This run uses the ASAP7 PDK with modified .lib files. The gates' delay, capacitance and power values were changed, so the results differ from those of the original ASAP7. The other PDK files (.lef, .gds, wire RC) are unchanged.

## config.mk

```make
export PLATFORM = asap7
export DESIGN_NAME = if_id_buffer
export DESIGN_NICKNAME = d
export VERILOG_FILES = /design/src/rtl/if_id_buffer_pkg.sv /design/src/rtl/if_id_buffer.sv
export SDC_FILE = /design/constraint.sdc
export NUM_CORES = 1
export LEC_CHECK = 0
export ABC_AREA = 0
export BUFFER_PORTS_ARGS = -buffer_cell BUFx4_ASAP7_75t_R
export CAP_MARGIN = 25
export CORE_MARGIN = 1
export CORE_UTILIZATION = 45
export CORNER = TC
export DETAILED_ROUTE_END_ITERATION = 10
export PLACE_DENSITY = 0.67
export SLEW_MARGIN = 20
export SYNTH_ARGS = -nofsm -noshare
export SYNTH_HDL_FRONTEND = slang
export SYNTH_SLANG_ARGS = --single-unit
export TC_NLDM_LIB_FILES = /design/modified/asap7sc7p5t_AO_RVT_TT_nldm_211120.lib /design/modified/asap7sc7p5t_INVBUF_RVT_TT_nldm_220122.lib /design/modified/asap7sc7p5t_OA_RVT_TT_nldm_211120.lib /design/modified/asap7sc7p5t_SIMPLE_RVT_TT_nldm_211120.lib /design/modified/asap7sc7p5t_SEQ_RVT_TT_nldm_220123.lib
```

## constraint.sdc

```tcl
# times in ps, capacitances in fF
create_clock -name clk -period 1630 [get_ports clk]
set_input_delay 81.5 -clock clk [delete_from_list [all_inputs] [get_ports clk]]
set_output_delay 81.5 -clock clk [all_outputs]
set_load 3 [all_outputs]
```

## src/rtl/if_id_buffer_pkg.sv

```systemverilog
// rtl/if_id_buffer_pkg.sv - constants shared by PC register, next-PC logic and the fetch/decode buffer
`timescale 1ns/1ps
package if_id_buffer_pkg;

    localparam logic [31:0] RESET_PC       = 32'h0000_3000;
    localparam logic [31:0] NOP_INSTR      = 32'h0000_0000;
    localparam logic [31:0] PC_LINK_OFFSET = 32'd8;

    // Encoding doubles as the occupancy count driven to decode.
    typedef enum logic [1:0] {
        OCC_EMPTY = 2'd0,
        OCC_ONE   = 2'd1,
        OCC_FULL  = 2'd2
    } occ_t;

endpackage

```

## src/rtl/if_id_buffer.sv

```systemverilog
// rtl/if_id_buffer.sv - two-entry fetch-to-decode skid buffer with flush
`timescale 1ns/1ps
module if_id_buffer #(
    parameter int unsigned       DATA_W    = 32,
    parameter logic [DATA_W-1:0] RESET_PC  = DATA_W'(if_id_buffer_pkg::RESET_PC),
    parameter logic [DATA_W-1:0] NOP_INSTR = DATA_W'(if_id_buffer_pkg::NOP_INSTR)
) (
    input  logic              clk,
    input  logic              reset,
    input  logic              if_valid,
    input  logic [DATA_W-1:0] if_pc,
    input  logic [DATA_W-1:0] if_instr,
    output logic              if_ready,
    input  logic              flush,
    input  logic              id_ready,
    output logic              id_valid,
    output logic [DATA_W-1:0] id_pc,
    output logic [DATA_W-1:0] id_pc8,
    output logic [DATA_W-1:0] id_instr,
    output logic [1:0]        count
);
    import if_id_buffer_pkg::*;

    localparam logic [DATA_W-1:0] LINK_OFFSET = DATA_W'(PC_LINK_OFFSET);

    typedef struct packed {
        logic [DATA_W-1:0] pc;
        logic [DATA_W-1:0] pc8;
        logic [DATA_W-1:0] instr;
    } entry_t;

    localparam entry_t EMPTY_ENTRY = '{
        pc:    RESET_PC,
        pc8:   RESET_PC + LINK_OFFSET,
        instr: NOP_INSTR
    };

    occ_t   occ, occ_next;
    entry_t head, head_next;
    entry_t tail, tail_next;
    entry_t incoming;
    logic   push, pop;

    // Link value is added before the register so id_pc8 is a flop output.
    assign incoming = '{pc: if_pc, pc8: if_pc + LINK_OFFSET, instr: if_instr};

    // Ready depends only on registered occupancy: no decode-to-PC_EN path.
    assign if_ready = (occ != OCC_FULL);
    assign id_valid = (occ != OCC_EMPTY);
    assign push     = if_valid & if_ready & ~flush;
    assign pop      = id_valid & id_ready & ~flush;

    assign id_pc    = head.pc;
    assign id_pc8   = head.pc8;
    assign id_instr = head.instr;
    assign count    = occ;

    always_comb begin
        occ_next  = occ;
        head_next = head;
        tail_next = tail;
        if (flush) begin
            occ_next  = OCC_EMPTY;
            head_next = EMPTY_ENTRY;
            tail_next = EMPTY_ENTRY;
        end else begin
            case (occ)
                OCC_EMPTY: begin
                    if (push) begin
                        occ_next  = OCC_ONE;
                        head_next = incoming;
                    end
                end
                OCC_ONE: begin
                    if (push && pop) begin
                        head_next = incoming;
                    end else if (push) begin
                        occ_next  = OCC_FULL;
                        tail_next = incoming;
                    end else if (pop) begin
                        occ_next  = OCC_EMPTY;
                        head_next = EMPTY_ENTRY;
                    end
                end
                OCC_FULL: begin
                    if (pop) begin
                        occ_next  = OCC_ONE;
                        head_next = tail;
                        tail_next = EMPTY_ENTRY;
                    end
                end
                default: begin
                    occ_next  = OCC_EMPTY;
                    head_next = EMPTY_ENTRY;
                    tail_next = EMPTY_ENTRY;
                end
            endcase
        end
    end

    always_ff @(posedge clk or posedge reset) begin
        if (reset) begin
            occ  <= OCC_EMPTY;
            head <= EMPTY_ENTRY;
            tail <= EMPTY_ENTRY;
        end else begin
            occ  <= occ_next;
            head <= head_next;
            tail <= tail_next;
        end
    end

endmodule

```

## asap7_excerpts/config.mk

```make
# Excerpt of asap7/config.mk
# A value set with ?= is a default, which the design's own settings replace.
export DONT_USE_CELLS          = *x1p*_ASAP7* *xp*_ASAP7*
export DONT_USE_CELLS          += SDF* ICG*
export IO_PLACER_H             ?= M4
export IO_PLACER_V             ?= M5
export PLACE_DENSITY ?= 0.60
export MIN_ROUTING_LAYER       ?= M2
export MIN_CLK_ROUTING_LAYER   ?= M4
export MAX_ROUTING_LAYER       ?= M7
```

## asap7_excerpts/tech.lef

```lef
# Excerpt of asap7/lef/asap7_tech_1x_201209.lef
LAYER M2
  TYPE ROUTING ;
  DIRECTION HORIZONTAL ;
  WIDTH 0.018 ;
  PITCH 0.045 0.036 ;
END M2
LAYER M3
  TYPE ROUTING ;
  DIRECTION VERTICAL ;
  PITCH 0.036 ;
  WIDTH 0.018 ;
END M3
LAYER M4
  TYPE ROUTING ;
  DIRECTION HORIZONTAL ;
  PITCH 0.048 ;
  WIDTH 0.024 ;
END M4
LAYER M5
  TYPE ROUTING ;
  DIRECTION VERTICAL ;
  PITCH 0.048 ;
  WIDTH 0.024 ;
END M5
LAYER M6
  TYPE ROUTING ;
  DIRECTION HORIZONTAL ;
  PITCH 0.064 ;
  WIDTH 0.032 ;
END M6
LAYER M7
  TYPE ROUTING ;
  DIRECTION VERTICAL ;
  PITCH 0.064 ;
  WIDTH 0.032 ;
  TYPE ROUTING ;
  DIRECTION VERTICAL ;
END M7
# Excerpt of asap7/lef/asap7sc7p5t_28_R_1x_220121a.lef
SITE asap7sc7p5t
  CLASS CORE ;
  SIZE 0.054 BY 0.270 ;
END asap7sc7p5t
```

## asap7_excerpts/setRC.tcl

```tcl
# Excerpt of asap7/setRC.tcl
# kohm/um and fF/um, for estimates until the routed wires are extracted.
set_layer_rc -layer M2 -resistance 4.62311E-02 -capacitance 1.84542E-01
set_layer_rc -layer M3 -resistance 3.63251E-02 -capacitance 1.53955E-01
set_layer_rc -layer M4 -resistance 2.03083E-02 -capacitance 1.89434E-01
set_layer_rc -layer M5 -resistance 1.93005E-02 -capacitance 1.71593E-01
set_layer_rc -layer M6 -resistance 1.18619E-02 -capacitance 1.76146E-01
set_layer_rc -layer M7 -resistance 1.25311E-02 -capacitance 1.47030E-01
set_wire_rc -signal -resistance 3.23151E-02 -capacitance 1.73323E-01
set_wire_rc -clock -resistance 5.13971E-02 -capacitance 1.44549E-01
```

## asap7_excerpts/modified/cells.lib

```liberty
/* Modified .lib (not the original ASAP7 values) */
/* An excerpt, not the whole library; the values are the modified ones that the flow read. Cells:
   for some kinds of gate, the type with the most total area after synthesis (run 1). It also covers
   part of the worst setup path after synthesis (run 1). Delay tables are given for some arcs of
   that path, cut to the rows and columns near its slews and loads. Of an arc's conditions, only
   those that set its delay on the path are kept. Further tables are examples, with their first few
   index points only. Units and nominal conditions, the same in each file, are given once.
   Everything else is left out. */
/* /design/modified/asap7sc7p5t_AO_RVT_TT_nldm_211120.lib (modified) */
library (asap7sc7p5t_AO_RVT_TT_nldm_211120) {
  delay_model : table_lookup;
  capacitive_load_unit (1,ff);
  leakage_power_unit : "1pW";
  time_unit : "1ps";
  voltage_unit : "1V";
  input_threshold_pct_fall : 50;
  input_threshold_pct_rise : 50;
  nom_voltage : 0.7;
  output_threshold_pct_fall : 50;
  output_threshold_pct_rise : 50;
  slew_lower_threshold_pct_fall : 10;
  slew_lower_threshold_pct_rise : 10;
  slew_upper_threshold_pct_fall : 90;
  slew_upper_threshold_pct_rise : 90;
  lu_table_template (delay_template_7x7_x1) {
    variable_1 : input_net_transition;
    variable_2 : total_output_net_capacitance;
  }
  cell (AO21x1_ASAP7_75t_R) {
    area : 0.08748;
    leakage_power () {
      value : 141.96;
    }
    pin (Y) {
      direction : output;
      function : "(A1 * A2) + (B)";
      max_capacitance : 46.08;
    }
    pin (A1) {
      direction : input;
      capacitance : 0.628308;
      rise_capacitance : 0.628308;
      fall_capacitance : 0.618651;
    }
    pin (A2) {
      direction : input;
      capacitance : 0.644123;
      rise_capacitance : 0.644123;
      fall_capacitance : 0.643659;
    }
    pin (B) {
      direction : input;
      capacitance : 0.644933;
      rise_capacitance : 0.637896;
      fall_capacitance : 0.644933;
    }
  }
  cell (AO22x2_ASAP7_75t_R) {
    area : 0.1458;
    pin (Y) {
      direction : output;
      function : "(A1 * A2) + (B1 * B2)";
      max_capacitance : 92.16;
      timing () {
        related_pin : "B2";
        timing_sense : positive_unate;
        timing_type : combinational;
        when : "(!A1 * A2 * B1)";
        cell_fall (delay_template_7x7_x1) {
          index_1 ("10, 20");
          index_2 ("1.44, 2.88, 5.76");
          values ( \
            "32.0801, 36.3124, 43.2796", \
            "35.7544, 39.9503, 46.901" \
          );
        }
      }
    }
    pin (A1) {
      direction : input;
      capacitance : 0.576519;
      rise_capacitance : 0.576519;
      fall_capacitance : 0.575337;
    }
    pin (A2) {
      direction : input;
      capacitance : 0.631306;
      rise_capacitance : 0.623891;
      fall_capacitance : 0.631306;
    }
    pin (B1) {
      direction : input;
      capacitance : 0.617103;
      rise_capacitance : 0.617103;
      fall_capacitance : 0.607651;
    }
    pin (B2) {
      direction : input;
      capacitance : 0.660927;
      rise_capacitance : 0.660893;
      fall_capacitance : 0.660927;
    }
  }
}
/* /design/modified/asap7sc7p5t_INVBUF_RVT_TT_nldm_220122.lib (modified) */
library (asap7sc7p5t_INVBUF_RVT_TT_nldm_211120) {
  lu_table_template (delay_template_7x7_x1) {
    variable_1 : input_net_transition;
    variable_2 : total_output_net_capacitance;
  }
  power_lut_template (power_template_7x7_x1) {
    variable_1 : input_transition_time;
    variable_2 : total_output_net_capacitance;
  }
  cell (BUFx2_ASAP7_75t_R) {
    area : 0.0729;
    leakage_power () {
      value : 167.804;
    }
    pin (Y) {
      direction : output;
      function : "A";
      max_capacitance : 92.16;
    }
    pin (A) {
      direction : input;
      capacitance : 0.550307;
      rise_capacitance : 0.550307;
      fall_capacitance : 0.550257;
    }
  }
  cell (BUFx6f_ASAP7_75t_R) {
    area : 0.1458;
    pin (Y) {
      direction : output;
      function : "A";
      max_capacitance : 184.32;
      timing () {
        related_pin : "A";
        timing_sense : positive_unate;
        timing_type : combinational;
        cell_rise (delay_template_7x7_x1) {
          index_1 ("5, 10");
          index_2 ("5.76, 11.52, 23.04");
          values ( \
            "29.9432, 37.3851, 51.2928", \
            "32.9637, 40.4162, 54.3228" \
          );
        }
      }
    }
    pin (A) {
      direction : input;
      capacitance : 1.23896;
      rise_capacitance : 1.23774;
      fall_capacitance : 1.23896;
    }
  }
  cell (INVx1_ASAP7_75t_R) {
    area : 0.04374;
    leakage_power () {
      value : 81.8541;
    }
    pin (Y) {
      direction : output;
      function : "!A";
      max_capacitance : 46.08;
      timing () {
        related_pin : "A";
        timing_sense : negative_unate;
        timing_type : combinational;
        cell_rise (delay_template_7x7_x1) {
          index_1 ("5, 10");
          index_2 ("0.72, 1.44, 2.88");
          values ( \
            "10.4298, 14.8603, 23.519", \
            "13.136, 17.54, 26.1425" \
          );
        }
      }
      internal_power () {
        related_pin : "A";
        rise_power (power_template_7x7_x1) {
          index_1 ("5, 10, 20");
          index_2 ("0.72, 1.44, 2.88");
          values ( \
            "0.137381, 0.140975, 0.143404", \
            "0.131348, 0.134739, 0.135777", \
            "0.129232, 0.131376, 0.135637" \
          );
        }
      }
    }
    pin (A) {
      direction : input;
      capacitance : 0.836903;
      rise_capacitance : 0.836903;
      fall_capacitance : 0.836523;
    }
  }
}
/* /design/modified/asap7sc7p5t_OA_RVT_TT_nldm_211120.lib (modified) */
library (asap7sc7p5t_OA_RVT_TT_nldm_211120) {
  lu_table_template (delay_template_7x7_x1) {
    variable_1 : input_net_transition;
    variable_2 : total_output_net_capacitance;
  }
  power_lut_template (power_template_7x7_x1) {
    variable_1 : input_transition_time;
    variable_2 : total_output_net_capacitance;
  }
  cell (OAI22x1_ASAP7_75t_R) {
    area : 0.1458;
    leakage_power () {
      value : 172.425;
    }
    pin (Y) {
      direction : output;
      function : "(!A1 * !A2) + (!B1 * !B2)";
      max_capacitance : 46.08;
      timing () {
        related_pin : "A1";
        timing_sense : negative_unate;
        timing_type : combinational;
        cell_rise (delay_template_7x7_x1) {
          index_1 ("5, 10");
          index_2 ("0.72, 1.44, 2.88");
          values ( \
            "11.15, 14.342, 20.5743", \
            "12.4952, 15.6966, 21.9798" \
          );
        }
      }
      internal_power () {
        related_pin : "B2";
        when : "(!A1 * A2 * !B1)";
        rise_power (power_template_7x7_x1) {
          index_1 ("5, 10, 20");
          index_2 ("0.72, 1.44");
          values ( \
            "0.336934, 0.33767", \
            "0.331601, 0.331729", \
            "0.327107, 0.328883" \
          );
        }
      }
    }
    pin (A1) {
      direction : input;
      capacitance : 1.34854;
      rise_capacitance : 1.32832;
      fall_capacitance : 1.34854;
    }
    pin (A2) {
      direction : input;
      capacitance : 1.52233;
      rise_capacitance : 1.52233;
      fall_capacitance : 1.51993;
    }
    pin (B1) {
      direction : input;
      capacitance : 1.23322;
      rise_capacitance : 1.23111;
      fall_capacitance : 1.23322;
    }
    pin (B2) {
      direction : input;
      capacitance : 1.41346;
      rise_capacitance : 1.41346;
      fall_capacitance : 1.39394;
    }
  }
}
/* /design/modified/asap7sc7p5t_SIMPLE_RVT_TT_nldm_211120.lib (modified) */
library (asap7sc7p5t_SIMPLE_RVT_TT_nldm_211120) {
  lu_table_template (delay_template_7x7_x1) {
    variable_1 : input_net_transition;
    variable_2 : total_output_net_capacitance;
  }
  cell (AND2x2_ASAP7_75t_R) {
    area : 0.08748;
    leakage_power () {
      value : 248.645;
    }
    pin (Y) {
      direction : output;
      function : "(A * B)";
      max_capacitance : 92.16;
    }
    pin (A) {
      direction : input;
      capacitance : 0.633157;
      rise_capacitance : 0.633157;
      fall_capacitance : 0.615835;
    }
    pin (B) {
      direction : input;
      capacitance : 0.689482;
      rise_capacitance : 0.689093;
      fall_capacitance : 0.689482;
    }
  }
  cell (AND4x1_ASAP7_75t_R) {
    area : 0.10206;
    pin (Y) {
      direction : output;
      function : "(A * B * C * D)";
      max_capacitance : 46.08;
      timing () {
        related_pin : "D";
        timing_sense : positive_unate;
        timing_type : combinational;
        cell_rise (delay_template_7x7_x1) {
          index_1 ("20, 40, 80");
          index_2 ("1.44, 2.88");
          values ( \
            "52.1404, 62.1863", \
            "55.9646, 66.0456", \
            "61.7096, 72.0232" \
          );
        }
      }
    }
    pin (A) {
      direction : input;
      capacitance : 0.778952;
      rise_capacitance : 0.777437;
      fall_capacitance : 0.778952;
    }
    pin (B) {
      direction : input;
      capacitance : 0.723803;
      rise_capacitance : 0.723803;
      fall_capacitance : 0.708931;
    }
    pin (C) {
      direction : input;
      capacitance : 0.719588;
      rise_capacitance : 0.719588;
      fall_capacitance : 0.702278;
    }
    pin (D) {
      direction : input;
      capacitance : 0.74379;
      rise_capacitance : 0.74379;
      fall_capacitance : 0.726791;
    }
  }
  cell (AND5x1_ASAP7_75t_R) {
    area : 0.11664;
    pin (Y) {
      direction : output;
      function : "(A * B * C * D * E)";
      max_capacitance : 368.64;
      timing () {
        related_pin : "C";
        timing_sense : positive_unate;
        timing_type : combinational;
        cell_rise (delay_template_7x7_x1) {
          index_1 ("20, 40");
          index_2 ("5.76, 11.52");
          values ( \
            "89.4113, 123.303", \
            "94.6032, 128.526" \
          );
        }
      }
    }
    pin (A) {
      direction : input;
      capacitance : 0.675245;
      rise_capacitance : 0.672741;
      fall_capacitance : 0.675245;
    }
    pin (B) {
      direction : input;
      capacitance : 0.612637;
      rise_capacitance : 0.612637;
      fall_capacitance : 0.598644;
    }
    pin (C) {
      direction : input;
      capacitance : 0.611422;
      rise_capacitance : 0.611422;
      fall_capacitance : 0.595901;
    }
    pin (D) {
      direction : input;
      capacitance : 0.613307;
      rise_capacitance : 0.613307;
      fall_capacitance : 0.5964;
    }
    pin (E) {
      direction : input;
      capacitance : 0.661581;
      rise_capacitance : 0.661581;
      fall_capacitance : 0.643361;
    }
  }
  cell (AND5x2_ASAP7_75t_R) {
    area : 0.2916;
    pin (Y) {
      direction : output;
      function : "(A * B * C * D * E)";
      max_capacitance : 368.64;
      timing () {
        related_pin : "D";
        timing_sense : positive_unate;
        timing_type : combinational;
        cell_rise (delay_template_7x7_x1) {
          index_1 ("40, 80");
          index_2 ("5.76, 11.52");
          values ( \
            "81.1734, 100.075", \
            "88.9089, 108.149" \
          );
        }
      }
      timing () {
        related_pin : "E";
        timing_sense : positive_unate;
        timing_type : combinational;
        cell_rise (delay_template_7x7_x1) {
          index_1 ("10, 20, 40");
          index_2 ("5.76, 11.52, 23.04");
          values ( \
            "73.1766, 92.0762, 126.286", \
            "75.9007, 94.8015, 129.021", \
            "80.2551, 99.1446, 133.359" \
          );
        }
      }
    }
    pin (A) {
      direction : input;
      capacitance : 1.30661;
      rise_capacitance : 1.29894;
      fall_capacitance : 1.30661;
    }
    pin (B) {
      direction : input;
      capacitance : 1.24315;
      rise_capacitance : 1.24315;
      fall_capacitance : 1.19843;
    }
    pin (C) {
      direction : input;
      capacitance : 1.28094;
      rise_capacitance : 1.28094;
      fall_capacitance : 1.23536;
    }
    pin (D) {
      direction : input;
      capacitance : 1.24138;
      rise_capacitance : 1.24138;
      fall_capacitance : 1.18775;
    }
    pin (E) {
      direction : input;
      capacitance : 1.22476;
      rise_capacitance : 1.22476;
      fall_capacitance : 1.17323;
    }
  }
  cell (NAND2x1_ASAP7_75t_R) {
    area : 0.08748;
    leakage_power () {
      value : 135.941;
    }
    pin (Y) {
      direction : output;
      function : "(!A) + (!B)";
      max_capacitance : 46.08;
      timing () {
        related_pin : "A";
        timing_sense : negative_unate;
        timing_type : combinational;
        cell_rise (delay_template_7x7_x1) {
          index_1 ("5, 10, 20");
          index_2 ("0.72, 1.44");
          values ( \
            "10.896, 14.0084", \
            "12.6971, 15.9117", \
            "16.5382, 19.6922" \
          );
        }
      }
    }
    pin (A) {
      direction : input;
      capacitance : 1.21793;
      rise_capacitance : 1.21793;
      fall_capacitance : 1.17338;
    }
    pin (B) {
      direction : input;
      capacitance : 1.21811;
      rise_capacitance : 1.21628;
      fall_capacitance : 1.21811;
    }
  }
  cell (NOR2x1_ASAP7_75t_R) {
    area : 0.08748;
    leakage_power () {
      value : 153.457;
    }
    pin (Y) {
      direction : output;
      function : "(!A * !B)";
      max_capacitance : 46.08;
      timing () {
        related_pin : "A";
        timing_sense : negative_unate;
        timing_type : combinational;
        cell_rise (delay_template_7x7_x1) {
          index_1 ("5, 10");
          index_2 ("0.72, 1.44");
          values ( \
            "11.0154, 14.3454", \
            "12.8, 16.1562" \
          );
        }
      }
    }
    pin (A) {
      direction : input;
      capacitance : 0.931265;
      rise_capacitance : 0.896281;
      fall_capacitance : 0.931265;
    }
    pin (B) {
      direction : input;
      capacitance : 0.945977;
      rise_capacitance : 0.945977;
      fall_capacitance : 0.94368;
    }
  }
  cell (OR2x2_ASAP7_75t_R) {
    area : 0.08748;
    leakage_power () {
      value : 199.747;
    }
    pin (Y) {
      direction : output;
      function : "(A) + (B)";
      max_capacitance : 92.16;
      timing () {
        related_pin : "A";
        timing_sense : positive_unate;
        timing_type : combinational;
        cell_rise (delay_template_7x7_x1) {
          index_1 ("5, 10");
          index_2 ("1.44, 2.88");
          values ( \
            "22.615, 26.7387", \
            "24.7714, 28.9145" \
          );
        }
      }
    }
    pin (A) {
      direction : input;
      capacitance : 0.511784;
      rise_capacitance : 0.500413;
      fall_capacitance : 0.511784;
    }
    pin (B) {
      direction : input;
      capacitance : 0.525972;
      rise_capacitance : 0.525972;
      fall_capacitance : 0.524755;
    }
  }
  cell (TIEHIx1_ASAP7_75t_R) {
    area : 0.04374;
    leakage_power () {
      value : 1.2188;
    }
    pin (H) {
      direction : output;
      function : "1";
    }
  }
  cell (XNOR2x2_ASAP7_75t_R) {
    area : 0.16038;
    leakage_power () {
      value : 309.863;
    }
    pin (Y) {
      direction : output;
      function : "(A * B) + (!A * !B)";
      max_capacitance : 92.16;
      timing () {
        related_pin : "B";
        timing_sense : negative_unate;
        timing_type : combinational;
        when : "!A";
        cell_fall (delay_template_7x7_x1) {
          index_1 ("20, 40");
          index_2 ("1.44, 2.88");
          values ( \
            "45.1211, 49.4219", \
            "49.7509, 54.0461" \
          );
        }
      }
    }
    pin (A) {
      direction : input;
      capacitance : 1.33254;
      rise_capacitance : 1.3267;
      fall_capacitance : 1.33254;
    }
    pin (B) {
      direction : input;
      capacitance : 1.28828;
      rise_capacitance : 1.28828;
      fall_capacitance : 1.145;
    }
  }
}
/* /design/modified/asap7sc7p5t_SEQ_RVT_TT_nldm_220123.lib (modified) */
library (asap7sc7p5t_SEQ_RVT_TT_nldm_220123) {
  lu_table_template (delay_template_7x7) {
    variable_1 : input_net_transition;
    variable_2 : total_output_net_capacitance;
  }
  power_lut_template (passive_power_template_7x1) {
    variable_1 : input_transition_time;
  }
  cell (DFFASRHQNx1_ASAP7_75t_R) {
    area : 0.37908;
    leakage_power () {
      value : 259.7;
    }
    pin (QN) {
      direction : output;
      function : "IQN";
      max_capacitance : 46.08;
      timing () {
        related_pin : "CLK";
        timing_sense : non_unate;
        timing_type : rising_edge;
        cell_rise (delay_template_7x7) {
          index_1 ("5, 10");
          index_2 ("0.72, 1.44, 2.88");
          values ( \
            "61.0303, 67.2024, 77.3519", \
            "63.0827, 69.2528, 79.4092" \
          );
        }
      }
    }
    pin (CLK) {
      direction : input;
      capacitance : 0.472157;
      rise_capacitance : 0.472157;
      fall_capacitance : 0.470318;
      internal_power () {
        when : "(!D * !RESETN * !SETN * !QN)";
        rise_power (passive_power_template_7x1) {
          index_1 ("5, 10, 20");
          values ( \
            "0.299056, 0.295801, 0.290335" \
          );
        }
      }
    }
    pin (D) {
      direction : input;
      capacitance : 0.572913;
      rise_capacitance : 0.572913;
      fall_capacitance : 0.56993;
    }
    pin (RESETN) {
      direction : input;
      capacitance : 0.754586;
      rise_capacitance : 0.754586;
      fall_capacitance : 0.75207;
    }
    pin (SETN) {
      direction : input;
      capacitance : 1.10104;
      rise_capacitance : 1.09878;
      fall_capacitance : 1.10104;
    }
    ff (IQN,IQNN) {
      clear : "!SETN";
      clocked_on : "CLK";
      next_state : "!D";
      preset : "!RESETN";
    }
  }
}
```

# results with the modified .lib
# ---- Cells and area after synthesis (run 1), for the excerpt's cell types
# cell_type n total_area_um2
set synth_cell_usage {}
lappend synth_cell_usage {DFFASRHQNx1 188 71.267}
lappend synth_cell_usage {OAI22x1 143 20.849}
lappend synth_cell_usage {INVx1 183 8.004}
lappend synth_cell_usage {XNOR2x2 28 4.491}
lappend synth_cell_usage {BUFx2 49 3.572}
lappend synth_cell_usage {AO21x1 19 1.662}
lappend synth_cell_usage {AND2x2 14 1.225}
lappend synth_cell_usage {AND5x2 3 0.875}
lappend synth_cell_usage {NAND2x1 8 0.700}
lappend synth_cell_usage {AND4x1 6 0.612}
lappend synth_cell_usage {AND5x1 3 0.350}
lappend synth_cell_usage {AO22x2 2 0.292}
lappend synth_cell_usage {NOR2x1 2 0.175}
lappend synth_cell_usage {OR2x2 2 0.175}
lappend synth_cell_usage {BUFx6f 1 0.146}
lappend synth_cell_usage {TIEHIx1 1 0.044}
lappend synth_cell_usage {{types not in the excerpt (16)} 157 20.179}
lappend synth_cell_usage {{all cells} 809 134.617}

# ---- Cell delays on the worst setup path before layout (run 1)
# No wires, ideal clock.
dict set report synth_path_start {
  kind {in2reg}
  port_arrival_ps 81.5
}
# cell_type pins edges in_slew_ps output_load_fF cell_delay_ps
set synth_path_arcs {}
lappend synth_path_arcs {BUFx6f {A to Y} {rise to rise} 0.0 6.75 28.2}
lappend synth_path_arcs {AND5x2 {E to Y} {rise to rise} 24.8 5.30 75.4}
lappend synth_path_arcs {AND5x2 {D to Y} {rise to rise} 47.6 7.57 88.6}
lappend synth_path_arcs {AND4x1 {D to Y} {rise to rise} 61.7 1.90 62.3}
lappend synth_path_arcs {AND5x1 {C to Y} {rise to rise} 36.6 1.29 67.4}
lappend synth_path_arcs {XNOR2x2 {B to Y} {rise to fall} 31.2 1.31 47.3}
lappend synth_path_arcs {AO22x2 {B2 to Y} {fall to fall} 14.0 0.57 31.0}
dict set report synth_capture {
  arrival_time_ps 481.8
  required_ps 1619.7
  slack_ps 1137.9
}

# results with the modified .lib
==> impl_metrics.csv, run 1 <==
group,metric,value,unit
run_status,outcome,"complete, no violations",
synthesis,yosys-top-cells-count,"DFFASRHQNx1, INVx1, OAI22x1, OA22x2, BUFx2",
timing,drv_slew,0,
synthesis,yosys.area_share.simple,0.04289,
power,peakVddDrop,0.7631,mV
setup_path,ff2ff_setup_slack,1001,ps
finish,nNetsFinal,1316,
timing,setup_viol,0,
timing,rsz0062_at_grt,"no",
timing,finalSetupTns,0,ps
global_routing,overflow,0,
setup_path,cp.arrival,687,ps
synthesis,synth_xor_area_frac,0.03336,
timing,timing.slew.headroom,0.01272,
synthesis,synth_comb_area_leader,"compound AO/OA/AOI/OAI gates",
route,drc,0,
finish,syn_to_final_growth,29.97,%
setup_path,cp-startpoint,"count[1]",
route,viasPerCell,7.083,
hold_path,min_path_cells,4,
hold_path,min_to,"tail[14]",
finish,fillers,1489,
synthesis,avgSynthCellArea,0.1664,µm²
global_routing,grt_max_degree,76,
clocking,htreeDepth,4,
setup_path,path_cells,"INVx1 -> NAND2x1 -> BUFx6f -> BUFx4",
setup_path,max_stage_delay,126,ps
synthesis,synth_seq_cells,188,
power,leakagePower,136.9,nW
global_routing,grt_pass1_wl,4817,µm
flow_run,maxCapViolations,0,
die,dieArea,372.3,µm²
hold_path,min-delay-start,"if_instr[14]",
timing,hold_viol_final,0,
power,p_per_area,1758,nW/µm²
synthesis,yosysMostFrequentCell,"DFFASRHQNx1",
finish,layout.cells.non_filler,1386,
place,dp_cells,1243,
setup_path,critical_path_class,"reg2out",
synthesis,synthAdderAreaFrac,0,
setup_path,r2r-start,"count[1]",
die,ioPinCount,169,
synthesis,synth-main-ff-cell,"DFFASRHQNx1",
die,row_count,63,
route,drtIter0Drc,346,
timing,finalCriticalPeriod,768.9,ps
setup_path,required,1549,ps
timing,worst_slew_pin_slew,315.9,ps
setup_path,endpoint_kind,"primary output",
global_routing,grt_pass1_vias,9201,
synthesis,async_reset_ff_frac,1.000,
timing,fmax,1301,MHz
clocking,cts-root-buf,"BUFx4",
synthesis,synth_top_area_frac,0.5294,
setup_path,cp_top_family,"buffers and inverters",
die,die_y,19.30,µm
synthesis,yosysTopAreaCell,"DFFASRHQNx1",
setup_path,ff2ff_path_depth,7,
place,portBuffers,168,
finish,diodes,0,
die,initial_core_util,0.4594,
clocking,hold_buffers,99,
route,via_count,9817,
synthesis,syn_area,134.6,µm²
clocking,cts_buffers,17,
place,gp_congestion,0.5329,
clocking,cts_max_path_buffers,2,
clocking,clkTransAtPathRegs,37,ps
route,firstDrtPassIters,6,
route,wl,3073,µm
clocking,clock_latency,168,ps
setup_path,critPathSlowestCell,"DFFASRHQNx1",
setup_path,worst-path-buf-inv,3,
timing,finalCritPeriodShare,0.4717,
global_routing,grt_use_total,0.1015,
finish,drive_gt1_frac,0.3714,
setup_path,setup.worst_path.start_class,"register",
clocking,postCtsSetupBuffers,0,
synthesis,synth_compound_area_frac,0.2959,
clocking,cts_tree,"done",
route,ant_nets,0,
synthesis,ys_top_cells_by_area,"DFFASRHQNx1, OAI22x1, OA22x2, INVx1, XNOR2x2",
synthesis,yosysSeqAreaShare,0.5294,
die,die_width,19.30,µm
setup_path,cp_max_fo,74,
synthesis,ys_types,32,
synthesis,synthCells,809,
setup_path,r2r_end,"id_pc8[18]",
timing,skew,11.68,ps
hold_path,hp-class,"in2reg",
place,dp.final_hpwl,2004,µm
route,wl_per_cell,2.217,µm
clocking,clock_sink_count,188,
die,core_area,293.0,µm²
clocking,cts_resized,0,
synthesis,synth_warnings,1,
[cell families after synthesis]
logic type,after synthesis
compound gates,288
buf+inv,248
flops,188
simple gates,56
xor+xnor,28
other cells,1
[worst min-delay path: stages]
cell     delay [ps]
BUFx2            26
BUFx4            45
INVx1            26
OAI22x1          14
[cell type report]
class	count	area, µm²	share of cell area
sequential	188	71.27	0.4073
clock buffer	17	3.368	0.01925
timing repair buffer	297	28.42	0.1624
tap	126	3.674	0.02100
clock inverter	15	1.852	0.01058
multi-input combinational	372	50.11	0.2864
inverter	183	8.048	0.04600
tie	188	8.223	0.04700
[stage by stage]
step	hold WS, ps	power [mW]	area, µm²	utilization	worst slack, ps
after detailed placement	70.21	0.1868	160.7	0.5485	1019
after CTS	0.04242	0.3062	173.2	0.5909	873.0
after global placement	69.55	0.1862	160.0	0.5461	959.8
after floorplan	67.95	0.1642	142.8	-	375.1
final	5.413	0.3075	175.0	0.5971	861.1
after global routing	1.146	0.3158	175.0	0.5971	833.5
[placed cells by master, fill, tap and decap left out, types with 2 or more instances in the layout]
cell type / Yosys / routed
BUFx2: 49 / 107
OAI22x1: 143 / 143
AO21x2: 2 / 3
AND2x2: 14 / 14
INVx1: 183 / 182
INVx5: 0 / 6
BUFx10: 0 / 17
AO21x1: 19 / 18
OAI21x1: 4 / 4
OA211x2: 4 / 4
INVx4: 0 / 4
AO22x2: 2 / 2
AND5x2: 3 / 3
BUFx6f: 1 / 11
XNOR2x2: 28 / 28
OR3x1: 2 / 2
OA21x2: 6 / 6
AND4x1: 6 / 6
INVx2: 0 / 2
NAND2x1: 8 / 8
AND5x1: 3 / 3
AO22x1: 12 / 12
AO32x1: 13 / 13
TIEHIx1: 1 / 188
OR2x2: 2 / 2
BUFx3: 9 / 6
AOI21x1: 3 / 3
BUFx4: 0 / 169
OA22x2: 70 / 70
NOR2x1: 2 / 2
DFFASRHQNx1: 188 / 188
AND3x1: 14 / 14
AOI22x1: 4 / 4
OA222x2: 6 / 6
[report_power, final]
| part | switching (mW) | internal [mW] | leakage (nW) |
|---|---|---|---|
| clock | 0.0606 | 0.0570 | 8.95 |
| sequential | 0.00675 | 0.105 | 25.4 |
| combinational | 0.0437 | 0.0343 | 103 |
[routing by layer]
layer,vias up,global-route usage,wire [µm]
M6,0,0,0
M5,0,0.02692,106
M7,-,0,0
M1,3493,-,-
M2,5501,0.2376,1120
M4,112,0.02522,307
M3,711,0.2083,1540
[flip-flops by register name (all words and copies together) (netlist names)]
signal,count
id_pc,32
id_instr,32
count,2
id_pc8,29
tail,93
[worst max-delay path by stage]
stage / endpoint / slack, ps / depth (start not counted)
after floorplan: id_pc8[12] / 375 / 1
after global placement: id_pc8[10] / 960 / 6
after detailed placement: id_pc8[18] / 1019 / 7
after CTS: if_ready / 873 / 4
after global routing: if_ready / 833 / 4
final: if_ready / 861 / 4
(Power assumes the default switching activity.)
==> inputs of run 2 (changes only) <==
--- a/config.mk
+++ b/config.mk
@@ -12,7 +12,7 @@
 export CORE_UTILIZATION = 45
 export CORNER = TC
 export DETAILED_ROUTE_END_ITERATION = 10
-export PLACE_DENSITY = 0.67
+export PLACE_DENSITY = 0.7
 export SLEW_MARGIN = 20
 export SYNTH_ARGS = -nofsm -noshare
 export SYNTH_HDL_FRONTEND = slang
==> constraint.sdc (replaced) <==
# times in ps, capacitances in fF
create_clock -name clk -period 638 [get_ports clk]
set_input_delay 31.9 -clock clk [delete_from_list [all_inputs] [get_ports clk]]
set_output_delay 31.9 -clock clk [all_outputs]
set_load 3 [all_outputs]
# results with the modified .lib
==> run 2 against run 1 <==
Cell area is 5.4% higher. Clock power grew to 2.7 times the previous value. Routed wire length is 4.7% higher. Worst setup slack lost 810 ps. Combinational power rose to 2.7 times the previous value. Non-clock buffer count rose by 130. Sequential share of layout area is 2.1 points lower. Hold slack lost 1.1 ps. Highest routed layer unchanged.
==> impl_metrics.csv, run 2 (synthesis gave the netlist of run 1 again) <==
group,metric,value,unit
run_status,outcome,"complete, no violations",
die,dieArea,372.3,µm²
clocking,cts-root-buf,"BUFx4",
route,via_count,10457,
global_routing,grt_use_total,0.1066,
timing,finalCriticalPeriod,586.2,ps
route,wl_m4,343,µm
global_routing,overflow,0,
clocking,clkTransAtPathRegs,36,ps
finish,multiInputGateArea,50.17,µm²
clocking,cts_tree,"done",
route,routed-wl-m3,1598,µm
die,die_width,19.30,µm
route,wl_per_cell,2.122,µm
setup_path,critical_path_class,"reg2out",
clocking,cts_max_path_buffers,2,
finish,largest_reg_flops,93,
global_routing,grt_max_degree,104,
timing,finalSetupTns,0,ps
global_routing,grt_pass1_wl,5088,µm
finish,fillers,1456,
setup_path,cp_max_fo,36,
finish,regArea,71.27,µm²
clocking,clock_sink_count,188,
die,die_y,19.30,µm
clocking,htreeDepth,4,
global_routing,grt_pass1_vias,9814,
die,initial_core_util,0.4594,
hold_path,hp-class,"in2reg",
route,wl_m2,1175,µm
power,peakVddDrop,2.216,mV
finish,nNetsFinal,1446,
die,ioPinCount,169,
timing,drv_slew,0,
timing,fmax,1706,MHz
flow_run,maxCapViolations,0,
timing,worst_slew_pin_slew,231.3,ps
route,viasPerCell,6.898,
clocking,postCtsSetupBuffers,0,
finish,top_register,"tail",
clocking,clock_latency,164,ps
finish,syn_to_final_growth,37.01,%
finish,diodes,0,
timing,setup_viol,0,
place,gp_congestion,0.5516,
timing,timing.slew.headroom,0.2773,
setup_path,setup.worst_path.start_class,"register",
finish,final_area,184.4,µm²
timing,skew,9.136,ps
power,leakagePower,148.4,nW
finish,most-common-layout-cells,"BUFx2, DFFASRHQNx1, TIEHIx1, INVx1, BUFx4",
die,core_area,293.0,µm²
route,firstDrtPassIters,5,
power,p_per_area,4407,nW/µm²
timing,hold_viol_final,0,
route,wl,3217,µm
setup_path,required,606,ps
finish,drive_gt1_frac,0.4317,
route,drc,0,
route,drtIter0Drc,376,
route,ant_nets,0,
die,row_count,63,
setup_path,endpoint_kind,"primary output",
setup_path,cp.arrival,554,ps
finish,layout_commonest_cell,"BUFx2",
timing,finalCritPeriodShare,0.9188,
timing,rsz0062_at_grt,"no",
place,dp.final_hpwl,2034,µm
clocking,cts_buffers,17,
place,place_area,161.1,µm²
place,portBuffers,168,
run 2: cell count changes in the layout (fill, tap and decap cells not counted), sizes merged:
cell,delta
BUF,+136
CKINVDC,-2
INV,-4
run 2: path summary, 6_finish.rpt:
kind	startpoint	end	slack (ps)	depth (start not counted)
min in group asynchronous	reset	id_instr[23]	33	6
worst max-delay path	count[0]	if_ready	52	3
worst min-delay path	if_pc[18]	tail[82]	4	5
max in group asynchronous	reset	tail[87]	292	9
worst min register to register	tail[77]	tail[77]	69	1
worst max register to register	count[0]	tail[47]	116	5
run 2: where the power goes:
part           internal (mW)  total (mW)  leakage (nW)  switching [mW]
Sequential             0.268       0.285          25.4          0.0167
Combinational         0.0981       0.215           114           0.117
Clock                  0.175       0.313          9.38           0.139
run 2: critical path: stages, from the launching register on:
cell,delay (ps)
DFFASRHQNx1,128
NAND2x2,66
BUFx6f,85
BUFx4,90
run 2: cell type report:
cell class / instances / area share
clock buffers: 23 / 0.02387
clock inverters: 9 / 0.004111
repair buffers: 427 / 0.2051
well taps: 126 / 0.01992
tie cells: 188 / 0.04458
multi-input cells: 372 / 0.2720
inverters: 183 / 0.04403
flip-flops and latches: 188 / 0.3864
run 2: timing repair:
item / CTS / global route
resized for setup: 1 / 1
hold buffers: 230 / 6
endpoints found under the hold margin: 289 / 8
setup endpoints to repair: 1 / 1
run 2: routing by layer:
layer | share of wire | up-vias | global-route usage
M7 | 0 | - | 0
M6 | 0 | 0 | 0
M2 | 0.37 | 5837 | 0.2581
M5 | 0.031 | 0 | 0.02592
M4 | 0.11 | 112 | 0.02543
M1 | - | 3753 | -
M3 | 0.50 | 755 | 0.2144
run 2: stage by stage:
stage | power [mW] | util | std cells | setup WS (ps) | hold WS [ps]
finish | 0.8128 | 0.6294 | 1516 | 51.78 | 4.362
global route | 0.8342 | 0.6294 | 1516 | 26.70 | 0.06294
CTS | 0.8124 | 0.6249 | 1508 | 24.68 | 0.3933
detailed placement | 0.4784 | 0.5499 | 1246 | 140.1 | 70.34
global placement | 0.4777 | 0.5499 | 1246 | 146.8 | 69.39
floorplan | 0.4188 | - | 996 | 16.93 | 46.12
==> inputs of run 3 (changes only) <==
--- a/config.mk
+++ b/config.mk
@@ -9,10 +9,11 @@
 export BUFFER_PORTS_ARGS = -buffer_cell BUFx4_ASAP7_75t_R
 export CAP_MARGIN = 25
 export CORE_MARGIN = 1
-export CORE_UTILIZATION = 45
+export CORE_UTILIZATION = 52
 export CORNER = TC
+export CTS_CLUSTER_DIAMETER = 5
 export DETAILED_ROUTE_END_ITERATION = 10
-export PLACE_DENSITY = 0.7
+export PLACE_DENSITY = 0.78
 export SLEW_MARGIN = 20
 export SYNTH_ARGS = -nofsm -noshare
 export SYNTH_HDL_FRONTEND = slang
# results with the modified .lib
==> run 3 against run 2 <==
Clock skew rose by 1.0 ps. Highest routed layer unchanged. Cell area fell by 0.88%. First-iteration DRC count fell by 41%. Clock-buffer cell count fell by 4. Global-route usage rose by 1.1 points. Core utilization rose by 8.6 points. Fmax rose by 6.2%. Die area fell by 12%. Power fell by 2.8%.
==> impl_metrics.csv, run 3 (synthesis gave the netlist of run 1 again) <==
group,metric,value,unit
setup_path,cp_top_family,"buffers and inverters",
hold_path,hp-class,"in2reg",
setup_path,critical_path_class,"reg2out",
route,firstDrtPassIters,4,
power,power,0.7898,mW
finish,drive_gt1_frac,0.4306,
finish,nNetsFinal,1447,
clocking,cts_tree,"done",
global_routing,grt_pass1_wl,4973,µm
timing,worst_slew_pin_slew,236.2,ps
setup_path,cp.arrival,520,ps
timing,hold_viol_final,0,
setup_path,required,606,ps
power,p_per_area,4320,nW/µm²
setup_path,path_cells,"INVx1 -> NAND2x1 -> BUFx4",
route,routed-wl-m3,1631,µm
route,viasPerCell,7.024,
die,die_y,18.09,µm
timing,setup_viol,0,
route,wl_per_cell,2.121,µm
setup_path,cp_max_fo,14,
timing,rsz0062_at_grt,"no",
timing,finalSetupTns,0,ps
clocking,clkTransAtPathRegs,34,ps
global_routing,grt_pass1_vias,9713,
die,dieArea,327.2,µm²
route,wl_m2,1070,µm
clocking,cts_buffers,17,
die,die_width,18.09,µm
finish,most-common-layout-cells,"BUFx2, DFFASRHQNx1, TIEHIx1, INVx1, BUFx4",
timing,drv_slew,0,
finish,layout.cells.non_filler,1509,
route,drtIter0Drc,222,
finish,final_area,182.8,µm²
route,wl_m4,377,µm
die,initial_core_util,0.5269,
clocking,cts-root-buf,"BUFx4",
global_routing,grt_max_degree,89,
clocking,clock_sink_count,188,
finish,largest_reg_flops,93,
place,dp_cells,1240,
timing,timing.slew.headroom,0.2619,
place,portBuffers,168,
timing,finalCriticalPeriod,551.9,ps
route,wl,3200,µm
place,place_area,160.8,µm²
place,gp_congestion,0.5502,
route,ant_nets,0,
die,core_area,255.5,µm²
clocking,clock_latency,167,ps
finish,top_register,"tail",
run_status,outcome,"complete, no violations",
global_routing,grt_use_total,0.1175,
clocking,htreeDepth,4,
finish,layout_commonest_cell,"BUFx2",
power,leakagePower,145.8,nW
die,row_count,59,
setup_path,endpoint_kind,"primary output",
timing,fmax,1812,MHz
route,drc,0,
route,via_count,10599,
setup_path,worst-path-buf-inv,2,
finish,syn_to_final_growth,35.81,%
power,peakVddDrop,2.243,mV
die,ioPinCount,169,
clocking,cts_max_path_buffers,2,
global_routing,overflow,0,
flow_run,maxCapViolations,0,
finish,diodes,0,
setup_path,critPathSlowestCell,"NAND2x1",
timing,skew,10.16,ps
timing,finalCritPeriodShare,0.8651,
setup_path,setup.worst_path.start_class,"register",
setup_path,max_stage_delay,103,ps
place,dp.final_hpwl,1984,µm
-- run 3: cell type report --
cell class                      count  area, µm²
Multi-Input combinational cell    372      50.11
Tie cell                          188      8.223
Sequential cell                   188      71.27
Timing Repair Buffer              428      36.96
Fill cell                        1179      72.67
Tap cell                          118      3.441
Clock buffer                       19      3.645
Inverter                          183      8.106
Clock inverter                     13      1.064
-- run 3: what timing repair did --
item                      in CTS  in global routing
setup buffers                  0                  0
hold endpoints to repair     274                 53
hold buffers                 213                 24
gates resized for setup        0                  0
-- run 3: final timing paths --
kind / start / to / slack, ps / depth (start not counted)
worst max-delay path: count[1] / if_ready / 86 / 3
worst min-delay path: if_pc[4] / tail[68] / 6 / 5
worst max register to register: count[0] / id_pc[24] / 120 / 6
worst min register to register: tail[11] / tail[11] / 69 / 1
max in group asynchronous: reset / tail[88] / 377 / 6
min in group asynchronous: reset / id_instr[23] / 25 / 5
-- run 3: report_power, final --
part           leakage, nW  internal, mW  switching (mW)
registers             25.4         0.268          0.0171
clock network         8.57         0.151           0.142
logic                  112        0.0955           0.116
-- run 3: worst min-delay path: cells and delay by family --
| kind | cells | cell delay [ps] |
|---|---|---|
| buf+inv | 4 | 148 |
| compound gates | 1 | 13 |
-- run 3: routing by layer --
metal  global-route usage  share of wire
M5                0.03051          0.038
M4                0.02710           0.12
M7                      0              0
M3                 0.2445           0.51
M2                 0.2758           0.33
M6                      0              0
-- run 3: metrics by stage --
| stage | util | hold slack [ps] | worst slack (ps) |
|---|---|---|---|
| 2_1_floorplan | - | 46.12 | 16.93 |
| 3_3_place_gp | 0.6295 | 69.19 | 140.3 |
| 3_5_place_dp | 0.6295 | 70.16 | 137.2 |
| 4_1_cts | 0.7087 | 0.07094 | 85.89 |
| 5_1_grt | 0.7156 | 0.1210 | 60.35 |
| 6_report | 0.7156 | 5.755 | 86.09 |
